File: src/rtl/pending_encoder_if.sv
`default_nettype none
// ============================================================================
// Module   : pending_encoder_if
// Brief    : Capture/handshake bundle for pending_encoder (requests, grant
//            slot, pending count).
// Revision : 1.0
// ============================================================================
interface pending_encoder_if #(
    parameter int N = 8
);
    localparam int IDX_W = $clog2(N);
    localparam int CNT_W = $clog2(N + 1);

    logic              en;
    logic [N-1:0]      req;
    logic              out_ready;
    logic              out_valid;
    logic [IDX_W-1:0]  out_idx;
    logic [CNT_W-1:0]  pend_cnt;

    modport master (
        output en, req, out_ready,
        input  out_valid, out_idx, pend_cnt
    );

    modport slave (
        input  en, req, out_ready,
        output out_valid, out_idx, pend_cnt
    );
endinterface
`default_nettype wire

File: src/rtl/pending_encoder.sv
`default_nettype none
// ============================================================================
// Module   : pending_encoder
// Brief    : Sticky request register drained one index per grant through a
//            valid/ready slot. Define ROUND_ROBIN_EN for rotating priority,
//            otherwise the highest pending index wins.
// Revision : 1.0
// ============================================================================
module pending_encoder #(
    parameter int N = 8
) (
    input  wire logic         clk,
    input  wire logic         rst_n,
    pending_encoder_if.slave  bus
);
    localparam int IDX_W = $clog2(N);
    localparam int CNT_W = $clog2(N + 1);

    logic [N-1:0]     r_pend;
    logic             r_valid;
    logic [IDX_W-1:0] r_idx;
    logic [CNT_W-1:0] r_cnt;

    logic [N-1:0]     w_set;
    logic [N-1:0]     w_clear;
    logic [N-1:0]     w_pend_next;
    logic [CNT_W-1:0] w_cnt_next;
    logic [IDX_W-1:0] w_sel;
    logic             w_free;
    logic             w_load;

    assign w_free = !r_valid || bus.out_ready;
    assign w_load = w_free && (r_pend != '0);
    assign w_set  = bus.en ? bus.req : '0;

`ifdef ROUND_ROBIN_EN
    logic [IDX_W-1:0] r_ptr;
    logic [IDX_W:0]   w_pos;
    logic             w_found;

    // Scan ptr, ptr-1, ..., wrapping modulo N; first pending bit wins.
    always_comb begin
        w_sel   = '0;
        w_found = 1'b0;
        w_pos   = '0;
        for (int k = 0; k < N; k++) begin
            w_pos = {1'b0, r_ptr} + (IDX_W+1)'(N - k);
            if (w_pos >= (IDX_W+1)'(N)) begin
                w_pos = w_pos - (IDX_W+1)'(N);
            end
            if (!w_found && r_pend[w_pos[IDX_W-1:0]]) begin
                w_found = 1'b1;
                w_sel   = w_pos[IDX_W-1:0];
            end
        end
    end

    always_ff @(posedge clk or negedge rst_n) begin
        if (!rst_n) begin
            r_ptr <= IDX_W'(N - 1);
        end else if (w_load) begin
            r_ptr <= (w_sel == '0) ? IDX_W'(N - 1) : (w_sel - 1'b1);
        end
    end
`else
    // Ascending scan: the last (highest) pending index overwrites earlier ones.
    always_comb begin
        w_sel = '0;
        for (int i = 0; i < N; i++) begin
            if (r_pend[i]) begin
                w_sel = IDX_W'(i);
            end
        end
    end
`endif

    // A fresh request on a bit being granted re-arms it: set wins over clear.
    assign w_clear     = w_load ? ({{(N-1){1'b0}}, 1'b1} << w_sel) : '0;
    assign w_pend_next = (r_pend & ~w_clear) | w_set;

    always_comb begin
        w_cnt_next = '0;
        for (int i = 0; i < N; i++) begin
            w_cnt_next = w_cnt_next + CNT_W'(w_pend_next[i]);
        end
    end

    always_ff @(posedge clk or negedge rst_n) begin
        if (!rst_n) begin
            r_pend  <= '0;
            r_cnt   <= '0;
            r_valid <= 1'b0;
            r_idx   <= '0;
        end else begin
            r_pend <= w_pend_next;
            r_cnt  <= w_cnt_next;
            if (w_load) begin
                r_valid <= 1'b1;
                r_idx   <= w_sel;
            end else if (w_free) begin
                r_valid <= 1'b0;
            end
        end
    end

    assign bus.out_valid = r_valid;
    assign bus.out_idx   = r_idx;
    assign bus.pend_cnt  = r_cnt;

endmodule
`default_nettype wire
File: src/flat_wrapper.sv
// flat-port wrapper written by rule: the top's interface ports become plain ports
module pending_encoder_flat 
#(
    parameter int N = 8
)
  (clk, rst_n, bus_en, bus_req, bus_out_ready, bus_out_valid, bus_out_idx, bus_pend_cnt);
  pending_encoder_if #(.N(N)) bus_i ();
  input  wire logic clk;
  input  wire logic rst_n;
  input wire logic [$bits(bus_i.en)-1:0] bus_en;
  input wire logic [$bits(bus_i.req)-1:0] bus_req;
  input wire logic [$bits(bus_i.out_ready)-1:0] bus_out_ready;
  output wire logic [$bits(bus_i.out_valid)-1:0] bus_out_valid;
  output wire logic [$bits(bus_i.out_idx)-1:0] bus_out_idx;
  output wire logic [$bits(bus_i.pend_cnt)-1:0] bus_pend_cnt;
  assign bus_i.en = bus_en;
  assign bus_i.req = bus_req;
  assign bus_i.out_ready = bus_out_ready;
  assign bus_out_valid = bus_i.out_valid;
  assign bus_out_idx = bus_i.out_idx;
  assign bus_pend_cnt = bus_i.pend_cnt;
  pending_encoder #(.N(N)) u_core (.clk(clk), .rst_n(rst_n), .bus(bus_i));
endmodule
File: config.mk
export PLATFORM = ihp-sg13g2
export DESIGN_NAME = pending_encoder_flat
export DESIGN_NICKNAME = d
export VERILOG_FILES = /design/src/rtl/pending_encoder_if.sv /design/src/rtl/pending_encoder.sv /design/src/flat_wrapper.sv
export SDC_FILE = /design/constraint.sdc
export NUM_CORES = 1
export LEC_CHECK = 0
export BUFFER_PORTS_ARGS = -buffer_cell sg13g2_buf_4
export CORE_AREA = 30 30 93 96
export DETAILED_ROUTE_END_ITERATION = 10
export DIE_AREA = 0 0 123 126
export PLACE_DENSITY_LB_ADDON = 0.15
export SLEW_MARGIN = 40
export SYNTH_ARGS = -nofsm -noshare
export SYNTH_HDL_FRONTEND = slang
export SYNTH_SLANG_ARGS = --single-unit
File: constraint.sdc
create_clock -name clk -period 2.3 [get_ports clk]
set_input_delay 0.46 -clock clk [delete_from_list [all_inputs] [get_ports clk]]
set_output_delay 0.46 -clock clk [all_outputs]
set_load 0.01 [all_outputs]
==> results of run 1 <==
## where the power goes
group / switching, mW / internal (mW) / total, mW
Sequential: 0.0144 / 0.413 / 0.427
Clock: 0.0597 / 0.0429 / 0.103
Combinational: 0.0795 / 0.0873 / 0.167
Total: 0.154 / 0.543 / 0.697
## metrics by stage
step	cell area (µm²)	hold WS, ns	cells
after global routing	2341	0.3356	169
after detailed placement	2295	0.2978	164
after CTS	2341	0.3145	169
final	2341	0.3143	169
after floorplan	1992	0.3020	139
after global placement	2295	0.2929	164
## cell usage in the layout, fill, tap and decap left out
master,count
sg13g2_and2_1,7
sg13g2_buf_4,19
sg13g2_nand4_1,5
sg13g2_buf_2,5
sg13g2_mux2_1,3
sg13g2_nand2_1,10
sg13g2_or3_1,1
sg13g2_nand3b_1,3
sg13g2_or2_2,1
sg13g2_inv_1,10
sg13g2_nor4_1,1
sg13g2_nand2b_1,3
sg13g2_a21oi_1,7
sg13g2_a221oi_1,2
sg13g2_nor2_1,8
sg13g2_or2_1,4
sg13g2_nor3_1,5
sg13g2_buf_1,10
sg13g2_o21ai_1,14
sg13g2_a22oi_1,6
sg13g2_nor2b_1,7
sg13g2_xnor2_1,8
sg13g2_a21oi_2,1
sg13g2_a21o_1,3
sg13g2_nand3_1,6
sg13g2_nor2_2,3
sg13g2_mux2_2,1
sg13g2_dfrbpq_1,16
## cell type report
cell class | instances | area [µm²] | share of cell area (%)
clock buffer | 5 | 45.36 | 1.938
multi-input combinational | 109 | 1109 | 47.36
timing repair buffer | 29 | 348.4 | 14.88
sequential | 16 | 783.8 | 33.49
inverter | 10 | 54.43 | 2.326
## sequential cells by signal, summed over array words and instances, names as in the netlist
signal / count
u_core.r_pend: 8
u_core.bus.pend_cnt: 4
u_core.bus.out_idx: 3
u_core.bus.out_valid: 1
## path summary, 6_finish.rpt
check,startpoint,end,depth (start not counted)
setup / recovery,bus_out_ready,u_core.bus.pend_cnt[2]$_DFF_PN0_,13
hold / removal,u_core.bus.out_idx[0]$_DFFE_PN0P_,u_core.bus.out_idx[0]$_DFFE_PN0P_,2
setup reg to reg,u_core.r_pend[7]$_DFF_PN0_,u_core.bus.pend_cnt[2]$_DFF_PN0_,12
hold reg to reg,u_core.bus.out_idx[0]$_DFFE_PN0P_,u_core.bus.out_idx[0]$_DFFE_PN0P_,2
max in group asynchronous,rst_n,u_core.r_pend[3]$_DFF_PN0_,2
min in group asynchronous,rst_n,u_core.r_pend[1]$_DFF_PN0_,1
## kinds of logic after synthesis
group	Yosys count
simple gates	64
compound gates	33
flops	16
buf+inv	14
xor+xnor	8
mux	4
## metal layers
layer   GRT usage, %  part of all wire [%]
Metal2         9.680                    52
Metal3         5.133                    41
Metal4        0.1195                   7.5
Metal5             0                     0
## critical path, cell delays in order
cell and delay, ns:
sg13g2_buf_4 0.07, sg13g2_nand2b_1 0.09, sg13g2_nand4_1 0.15, sg13g2_buf_1 0.14
sg13g2_nand3_1 0.06, sg13g2_nand4_1 0.15, sg13g2_buf_1 0.17, sg13g2_buf_1 0.11
sg13g2_nand3_1 0.05, sg13g2_nand3_1 0.10, sg13g2_o21ai_1 0.12, sg13g2_nand4_1 0.16
sg13g2_mux2_1 0.17
==> key figures, run 1 <==
Timing
  – Final-report setup violation count: 0
  – Setup repair after global routing missed its margin: no
  – Pin slew with the least headroom to its limit: roughly 0.37 ns
  – Endpoints failing hold: 0
  – Slew Viols, Final: 0
  – Post-layout min period: 1.933 ns
  – Period Utilization, post-route: between 80% and 90%
  – Post-route setup TNS: 0 ns
  – Worst slew margin relative to its limit: 85.32%
  – Final worst clock skew: 0.002729 ns
  – Max Fclk: 517.4 MHz
  – Number of max-fanout violations in the final report: 0
  – Minimum setup slack in the final design: ~0.37 ns

Clock network
  – TritonCTS Sinks: 16
  – Register clock-pin slew on the reported worst setup and hold paths: roughly 0.050 ns
  – Post-CTS sizing: 0
  – Post-CTS Hold Buffers: 0
  – Root cell of the clock tree: sg13g2_buf_2
  – H-tree Lvls: 2
  – Post-CTS Repair Setup Buffers: 0
  – Largest buffer count on any clock path: 2
  – Clock tree from TritonCTS: done
  – Source-to-sink clock delay at the later pin of the worst-skew pair: around 0.18 ns
  – Total clock buffers created by CTS: 5

Floorplanning
  – # rows: 17
  – Die area: approximately 15000 µm²
  – Die height: roughly 130 µm
  – Initial Utilization: about 50%
  – Ports placed on the boundary: 20
  – Tap cells: 0
  – Placeable core region: around 4000 µm²
  – Chip width: 123 µm

Drt
  – Metal2 routed wirelength after detailed routing: around 2000 µm
  – Number of design-rule violations left by the first detailed-router iteration: 85
  – Number of nets still failing antenna checks after routing: 0
  – Routed wirelength normalized by instance count: roughly 23 µm
  – Drt first pass iters: 4
  – Total via count in the routed design: 1057
  – Detailed-routed wire length on Metal4: between 200 and 300 µm
  – Overall routed net length: ~3900 µm
  – DR vias/cell: 6.254
  – DR WL Metal3: ~1600 µm
  – DRC violations left: 0

Global route
  – Via count of the first global-routing pass: between 1000 and 1500
  – Global route overflow: 0
  – Number of antenna violations at the first check in global routing: 0
  – Pin count of the biggest net entering global routing: 9
  – First-pass GRT wire length: 6285 µm
  – GRT Overall Usage: about 3.6%

Yosys
  – Fraction of the yosys area taken by sequential cells: between 30% and 40%
  – Main flop type after synthesis: sg13g2_dfrbpq_1
  – Leading area contributor after synthesis: sg13g2_dfrbpq_1
  – Synthesis warning total: 1
  – Simple logic cell fraction of the synthesized area: between 20 and 30%
  – Most frequent cell after synthesis: sg13g2_dfrbpq_1
  – Synth Instances: 139
  – Most frequent cells after synthesis: sg13g2_dfrbpq_1, sg13g2_o21ai_1, sg13g2_inv_1, sg13g2_nand2_1
  – Parity-gate share of the synthesized area counting xor and xnor cells: around 5.8%
  – Combinational family with the most area after synthesis: simple AND/OR/NAND/NOR gates
  – Post-synthesis compound-gate area fraction: 16.93%
  – Multiplexer share of the synthesized area: under 10%
  – Avg Cell Area, Syn: roughly 14 µm²
  – Cell types with the largest area share after synthesis: sg13g2_dfrbpq_1, sg13g2_o21ai_1, sg13g2_xnor2_1, sg13g2_nand2_1, sg13g2_a22oi_1
  – Top cell type's share of synthesized area: 39.35%
  – Mapped cell area: roughly 2000 µm²
  – Synthesized net count: 151
  – Number of register bits inferred by synthesis: 16
  – Count of distinct cell types in the synthesized netlist: 28

Placed design
  – Final estimated routing congestion in global placement: a little under 0.5
  – Worst slack at placement: around 0.2 ns
  – Number of port buffers: 19
  – Post-detail-place hpwl: about 3300 µm

Run status
  – Status: finished clean

Finish
  – Growth of design area from synthesis to finish: 17.49%
  – Util after Layout: between 50% and 60%
  – Number of antenna cells inserted: 0
  – Number of filler cells placed in the layout: approximately 230
  – # nets final: 183
  – Fraction of final layout cells with drive strength greater than 1: about 18%

Critical path
  – Critical Path Start Type: input port
  – Maximum fanout encountered on the critical timing path: 8
  – Worst-case register-to-register setup slack: ~0.43 ns
  – Type of destination of the critical path: register
  – CP Data Required Time: between 2 and 2.5 ns
  – Critical path class: in2reg
  – Crit path arrival time: around 2 ns

Hold path
  – Class of the tightest hold or removal check: reg2reg

Power and ir drop
  – Worst vdd ir: approximately 0.0023 V
  – Total power after layout: around 0.7 mW
  – Power density cells: between 200 and 300 nW/µm²
  – Leakage power total: 116.7 nW

Run
  – Max-capacitance violation count: 0
No activity file was read; power rests on OpenSTA's default activity.
==> run 2: changes to the inputs <==
--- a/config.mk
+++ b/config.mk
@@ -6,9 +6,9 @@
 export NUM_CORES = 1
 export LEC_CHECK = 0
 export BUFFER_PORTS_ARGS = -buffer_cell sg13g2_buf_4
-export CORE_AREA = 30 30 93 96
+export CORE_MARGIN = 30
+export CORE_UTILIZATION = 51
 export DETAILED_ROUTE_END_ITERATION = 10
-export DIE_AREA = 0 0 123 126
 export PLACE_DENSITY_LB_ADDON = 0.15
 export SLEW_MARGIN = 40
 export SYNTH_ARGS = -nofsm -noshare
==> constraint.sdc (replaced) <==
create_clock -name clk -period 1.7 [get_ports clk]
set_input_delay 0.34 -clock clk [delete_from_list [all_inputs] [get_ports clk]]
set_output_delay 0.34 -clock clk [all_outputs]
set_load 0.01 [all_outputs]
==> key figures, run 2 (synthesis gave the netlist of run 1 again) <==
Run status
  – Status: finished, violations left
  – Failing checks: negative setup slack

Finish
  – Most flop-heavy register: u_core.r_pend
  – Util after Layout: 70.93% (+13 points)
  – Fraction of final layout cells with drive strength greater than 1: 20.87% (+3.1 points)
  – Number of antenna cells inserted: 0 (unchanged)
  – Growth of design area from synthesis to finish: 33.33%
  – Number of filler cells placed in the layout: 188 (-18%)
  – Commonest cells after routing, fill and taps aside: sg13g2_buf_1, sg13g2_buf_4, sg13g2_o21ai_1, sg13g2_dfrbpq_1
  – Most common cell after layout, fill and taps aside: sg13g2_buf_1
  – # nets final: 220 (+20%)
  – Largest register FFs: 8 (unchanged)

Clock network
  – Clock tree from TritonCTS: done
  – Register clock-pin slew on the reported worst setup and hold paths: 0.05 ns (about the same)
  – H-tree Lvls: 2 (unchanged)
  – Source-to-sink clock delay at the later pin of the worst-skew pair: 0.18 ns (about the same)
  – Post-CTS Hold Buffers: 0 (unchanged)
  – TritonCTS Sinks: 16 (unchanged)
  – Total clock buffers created by CTS: 5 (unchanged)
  – Root cell of the clock tree: sg13g2_buf_2
  – Largest buffer count on any clock path: 2 (unchanged)

Critical path
  – Type of destination of the critical path: register
  – Maximum fanout encountered on the critical timing path: 7 (-1)
  – Crit path arrival time: 1.78 ns (-0.22 ns)
  – Critical Path Start Type: input port
  – Critical path class: in2reg
  – CP Data Required Time: 1.76 ns (-0.61 ns)

Floorplanning
  – Initial Utilization: 53.20% (+3.5 points)
  – Ports placed on the boundary: 20 (unchanged)
  – # rows: 16 (-1)
  – Placeable core region: 3745 µm² (-6.6%)
  – Die area: 15010 µm² (-3.2%)
  – Tap cells: 0 (unchanged)
  – Die height: 122.5 µm (-2.8%)
  – Chip width: 122.5 µm (-0.41%)

Global route
  – Via count of the first global-routing pass: 1170 (+13%)
  – GRT Overall Usage: 4.052% (+0.47 points)
  – Pin count of the biggest net entering global routing: 9 (unchanged)
  – Number of antenna violations at the first check in global routing: 0 (unchanged)
  – Global route overflow: 0 (unchanged)
  – First-pass GRT wire length: 6933 µm (+10%)

Drt
  – Overall routed net length: 4384 µm (+12%)
  – Number of nets still failing antenna checks after routing: 0 (unchanged)
  – Total via count in the routed design: 1196 (+13%)
  – DR vias/cell: 5.806 (-7.2%)
  – Routed wirelength normalized by instance count: 21.28 µm (-8.3%)
  – Drt first pass iters: 4 (unchanged)
  – DRC violations left: 0 (unchanged)
  – Number of design-rule violations left by the first detailed-router iteration: 52 (-39%)

Power and ir drop
  – Power density cells: 369.8 nW/µm² (+24%)
  – Worst vdd ir: 0.002234 V (-3.7%)
  – Internal power contribution: 0.7619 mW (+40%)
  – Psw: 0.2203 mW (+44%)
  – Part of the total power dissipated in sequential elements: 58.9% (-2.4 points)
  – Leakage power total: 85.63 nW (-27%)
  – Power share of the combinational group: 27.3% (+3.4 points)
  – Total power after layout: 0.9823 mW (+41%)
  – Switching power share of the total: 22.43% (+0.41 points)
  – Part of the power in the clock network: 13.8% (-0.9 points)

Run
  – Max-capacitance violation count: 0 (unchanged)

Timing
  – Minimum setup slack in the final design: -0.01479 ns (-0.3822 ns)
  – Worst slew margin relative to its limit: 90.70% (+5.4 points)
  – Period Utilization, post-route: 100.9%
  – Endpoints failing hold: 0 (unchanged)
  – Number of max-fanout violations in the final report: 0 (unchanged)
  – Pin slew with the least headroom to its limit: 0.2333 ns (-0.1348 ns)
  – Final worst clock skew: 0.002300 ns (-0.0004296 ns)
  – Max Fclk: around 600 MHz
  – Setup repair after global routing missed its margin: yes
  – Slew Viols, Final: 0 (unchanged)
  – Worst hold slack across all endpoints: 0.3103 ns (-0.003958 ns)
  – Final-report setup violation count: 2 (+2)
  – Post-layout min period: between 1.5 and 2 ns

Placed design
  – Number of port buffers: 19 (unchanged)
  – Final estimated routing congestion in global placement: 0.4912 (-0.69%)
  – Post-detail-place hpwl: 3608 µm (+9.5%)

Hold path
  – Class of the tightest hold or removal check: reg2reg
[run 2: cell count changes in the layout (fill, tap and decap cells not counted), sizes merged]
cell	change
buf	+37
[run 2: final cells by class]
type | count | area [µm²] | share of cell area, %
Inverter | 10 | 54.43 | 2.049
Timing Repair Buffer | 66 | 647.7 | 24.39
Multi-Input combinational cell | 109 | 1119 | 42.14
Clock buffer | 5 | 45.36 | 1.708
Sequential cell | 16 | 789.3 | 29.71
[run 2: worst paths after layout]
check                                             startpoint                           endpoint  slack, ns  cells past startpoint
min in group asynchronous                              rst_n         u_core.r_pend[2]$_DFF_PN0_       0.34                      1
max reg2reg                       u_core.r_pend[4]$_DFF_PN0_   u_core.bus.pend_cnt[2]$_DFF_PN0_      -0.01                     11
min                        u_core.bus.out_idx[2]$_DFFE_PN0P_  u_core.bus.out_idx[2]$_DFFE_PN0P_       0.31                      2
max in group asynchronous                              rst_n   u_core.bus.pend_cnt[2]$_DFF_PN0_       1.07                      2
max                                            bus_out_ready   u_core.bus.pend_cnt[2]$_DFF_PN0_      -0.01                     12
min reg2reg                u_core.bus.out_idx[2]$_DFFE_PN0P_  u_core.bus.out_idx[2]$_DFFE_PN0P_       0.31                      2
[run 2: per-layer routing]
layer / track usage, % / wire length [µm]
Metal2: 11.05 / 2468
Metal5: 0 / 0
Metal4: 0 / 110
Metal3: 5.770 / 1805
[run 2: through the flow]
stage / instances / setup slack [ns] / area [µm²] / TNS [ns]
6_report: 206 / -0.01479 / 2656 / -0.01936
5_1_grt: 206 / -0.1606 / 2656 / -0.4702
4_1_cts: 204 / 0.009467 / 2631 / 0
3_5_place_dp: 198 / -0.2629 / 2562 / -0.8101
3_3_place_gp: 198 / -0.1527 / 2562 / -0.4285
2_1_floorplan: 139 / -0.05694 / 1992 / -0.05694
[run 2: critical path, stage by stage]
cell	delay [ns]
sg13g2_buf_4	0.07
sg13g2_nand2b_1	0.08
sg13g2_nand4_1	0.12
sg13g2_buf_4	0.11
sg13g2_mux2_2	0.14
sg13g2_nand4_1	0.11
sg13g2_buf_2	0.14
sg13g2_a22oi_1	0.10
sg13g2_nand3_1	0.09
sg13g2_o21ai_1	0.14
sg13g2_nand4_1	0.17
sg13g2_mux2_1	0.17
[run 2: what timing repair did]
action,4_1_cts,5_1_grt
pin swaps,7,6
setup endpoints to repair,3,3
gates resized for setup,2,5
cloned,0,0
setup buffers,1,2
[run 2: power groups by stage]
stage	clock, mW	sequential, mW	combinational (mW)
after global routing	0.156	0.581	0.295
after detailed placement	0	0.582	0.269
after floorplan	0	0.592	0.113
after global placement	0	0.578	0.261
final	0.136	0.578	0.268
after CTS	0.140	0.575	0.270
==> run 3: changes to the inputs <==
--- a/config.mk
+++ b/config.mk
@@ -5,7 +5,7 @@
 export SDC_FILE = /design/constraint.sdc
 export NUM_CORES = 1
 export LEC_CHECK = 0
-export BUFFER_PORTS_ARGS = -buffer_cell sg13g2_buf_4
+export BUFFER_PORTS_ARGS = -buffer_cell sg13g2_buf_2
 export CORE_MARGIN = 30
 export CORE_UTILIZATION = 51
 export DETAILED_ROUTE_END_ITERATION = 10
==> constraint.sdc (replaced) <==
create_clock -name clk -period 1.4 [get_ports clk]
set_input_delay 0.28 -clock clk [delete_from_list [all_inputs] [get_ports clk]]
set_output_delay 0.28 -clock clk [all_outputs]
set_load 0.01 [all_outputs]
==> key figures, run 3 (synthesis gave the netlist of run 1 again) <==
Timing
  – Slew Viols, Final: 0 (unchanged)
  – Final-report setup violation count: 4 (+2)
  – Post-layout min period: 1.754 ns
  – Worst slew margin relative to its limit: 91.74% (+1.0 points)
  – Post-route setup TNS: -1.131 ns (-1.112 ns)
  – Period Utilization, post-route: 125.3%
  – Worst hold slack across all endpoints: 0.2725 ns (-0.03787 ns)
  – Endpoints failing hold: 0 (unchanged)
  – Pin slew with the least headroom to its limit: 0.2070 ns (-0.02629 ns)
  – Number of max-fanout violations in the final report: 0 (unchanged)
  – Final worst clock skew: 0.005147 ns (+0.002847 ns)
  – Max Fclk: 570.0 MHz
  – Minimum setup slack in the final design: -0.3543 ns (-0.3395 ns)
  – Setup repair after global routing missed its margin: yes

Drt
  – Routed wirelength normalized by instance count: 20.26 µm (-4.8%)
  – Total via count in the routed design: 1392 (+16%)
  – Overall routed net length: 4863 µm (+11%)
  – DR vias/cell: 5.800 (-0.10%)
  – DRC violations left: 0 (unchanged)
  – Number of design-rule violations left by the first detailed-router iteration: 121 (+130%)
  – Drt first pass iters: 4 (unchanged)
  – Number of nets still failing antenna checks after routing: 0 (unchanged)

Placed design
  – Cell Area, Placed: 2582 µm² (+0.78%)
  – Post-detail-place hpwl: 3774 µm (+4.6%)
  – Placed cell count: 216 (+9.1%)
  – Number of port buffers: 19 (unchanged)
  – Final estimated routing congestion in global placement: 0.4909 (about the same)
  – Worst slack at placement: -0.4568 ns (-0.1939 ns)

Critical path
  – Chain of cells forming the critical path: nor2_2, nand4_1, buf_2, buf_1, nand3_1, nand4_1, buf_4, xnor2_1, xnor2_1, a21oi_2, nand4_1, mux2_1
  – Crit path arrival time: 1.83 ns (+0.05 ns)
  – CP Data Required Time: 1.47 ns (-0.29 ns)
  – Cell repeated most along the worst path: sg13g2_nand4_1
  – Worst-case register-to-register setup slack: -0.35 ns (-0.34 ns)
  – R2r worst-path depth: 12 (+1)
  – Worst stage delay on the critical path: 0.19 ns (+0.02 ns)
  – Reg2Reg Launch Point: u_core.r_pend[4]$_DFF_PN0_
  – End of the worst register-to-register path: u_core.bus.pend_cnt[2]$_DFF_PN0_
  – Critical path class: reg2reg
  – Slowest cell on the critical path: sg13g2_dfrbpq_1
  – Critical Path Start Type: register
  – Maximum fanout encountered on the critical timing path: 7 (unchanged)
  – Type of destination of the critical path: register

Finish
  – Fraction of final layout cells with drive strength greater than 1: 18.33% (-2.5 points)
  – Most common cell after layout, fill and taps aside: sg13g2_buf_1
  – Post-Layout Cell Count: 240 (+17%)
  – Growth of design area from synthesis to finish: 40.71%
  – Number of antenna cells inserted: 0 (unchanged)
  – Final Instance Area: 2803 µm² (+5.5%)
  – # nets final: 254 (+15%)
  – Most flop-heavy register: u_core.r_pend
  – Commonest cells after routing, fill and taps aside: sg13g2_buf_1, sg13g2_buf_2, sg13g2_o21ai_1, sg13g2_dfrbpq_1
  – Number of filler cells placed in the layout: 191 (+1.6%)
  – Area of all sequential standard cells: 787.5 µm² (-0.23%)
  – Area of the multi-input gates: 1134 µm² (+1.3%)
  – Largest register FFs: 8 (unchanged)
  – Util after Layout: 74.85% (+3.9 points)

Power and ir drop
  – Power share of the combinational group: 26.3% (-1.0 points)
  – Power density cells: 417.6 nW/µm² (+13%)
  – Worst vdd ir: 0.002890 V (+29%)
  – Switching power share of the total: 23.04% (+0.61 points)
  – Part of the power in the clock network: 14.4% (+0.6 points)
  – Part of the total power dissipated in sequential elements: 59.3% (+0.4 points)
  – Psw: 0.2697 mW (+22%)
  – Leakage power total: 74.12 nW (-13%)
  – Internal power contribution: 0.9009 mW (+18%)
  – Total power after layout: 1.171 mW (+19%)

Global route
  – Global route overflow: 0 (unchanged)
  – Via count of the first global-routing pass: 1270 (+8.5%)
  – First-pass GRT wire length: 7819 µm (+13%)
  – GRT Overall Usage: 4.502% (+0.45 points)
  – Number of antenna violations at the first check in global routing: 0 (unchanged)
  – Pin count of the biggest net entering global routing: 9 (unchanged)

Hold path
  – Class of the tightest hold or removal check: in2async

Clock network
  – Source-to-sink clock delay at the later pin of the worst-skew pair: 0.19 ns (about the same)
  – H-tree Lvls: 2 (unchanged)
  – Register clock-pin slew on the reported worst setup and hold paths: 0.05 ns (about the same)
  – TritonCTS Sinks: 16 (unchanged)
  – Total clock buffers created by CTS: 5 (unchanged)
  – Largest buffer count on any clock path: 2 (unchanged)
  – Clock tree from TritonCTS: done
  – Root cell of the clock tree: sg13g2_buf_2

Floorplanning
  – Ports placed on the boundary: 20 (unchanged)
  – Placeable core region: 3745 µm² (unchanged)
  – Die area: 15010 µm² (unchanged)
  – Die height: 122.5 µm (unchanged)
  – Initial Utilization: 53.20% (unchanged)
  – # rows: 16 (unchanged)
  – Chip width: 122.5 µm (unchanged)
  – Tap cells: 0 (unchanged)

Run
  – Max-capacitance violation count: 0 (unchanged)

Run status
  – Status: finished, violations left
  – Failing checks: negative setup slack
-- run 3: cell count changes in the layout (fill, tap and decap cells not counted), sizes merged --
cell  before  now
buf       71  105
-- run 3: final cells by class --
class	instances	share of cell area, %
sequential	16	28.09
timing repair buffer	100	27.90
inverter	10	1.942
multi-input combinational	109	40.45
clock buffer	5	1.618
-- run 3: critical path, delay by kind of cell (launching register included) --
kind	cells	cell delay (ns)
XOR/XNOR	2	0.27
flip-flops	1	0.19
AO/OA/AOI/OAI	1	0.09
multiplexers	1	0.17
AND/OR/NAND/NOR	5	0.58
buffers and inverters	3	0.33
-- run 3: worst max path at each step --
stage / start / to / slack, ns / cells past startpoint
floorplan: bus_out_ready / u_core.bus.pend_cnt[2]$_DFF_PN0_ / -0.29 / 10
finish: u_core.r_pend[4]$_DFF_PN0_ / u_core.bus.pend_cnt[2]$_DFF_PN0_ / -0.35 / 12
detailed placement: bus_out_ready / u_core.bus.pend_cnt[2]$_DFF_PN0_ / -0.46 / 13
CTS: u_core.r_pend[2]$_DFF_PN0_ / u_core.bus.pend_cnt[2]$_DFF_PN0_ / -0.28 / 11
global placement: bus_out_ready / u_core.bus.pend_cnt[2]$_DFF_PN0_ / -0.36 / 10
global route: u_core.r_pend[4]$_DFF_PN0_ / u_core.bus.pend_cnt[2]$_DFF_PN0_ / -0.46 / 13
-- run 3: power groups by stage --
stage	sequential (mW)	clock (mW)	combinational [mW]
finish	0.695	0.169	0.307
global route	0.697	0.187	0.343
CTS	0.694	0.171	0.311
detailed placement	0.701	0	0.305
global placement	0.700	0	0.296
floorplan	0.718	0	0.137
-- run 3: per-layer routing --
metal	wire length [µm]	track usage (%)
Metal5	0	0
Metal3	2013	6.185
Metal4	355	0.2383
Metal2	2494	12.33
-- run 3: what timing repair did --
action | 4_1_cts | 5_1_grt
setup buffers | 18 | 5
resized for setup | 4 | 4
endpoints found under the setup margin | 4 | 5
pin swaps | 8 | 9
hold endpoints to repair | 0 | 0
hold buffers | 0 | 0
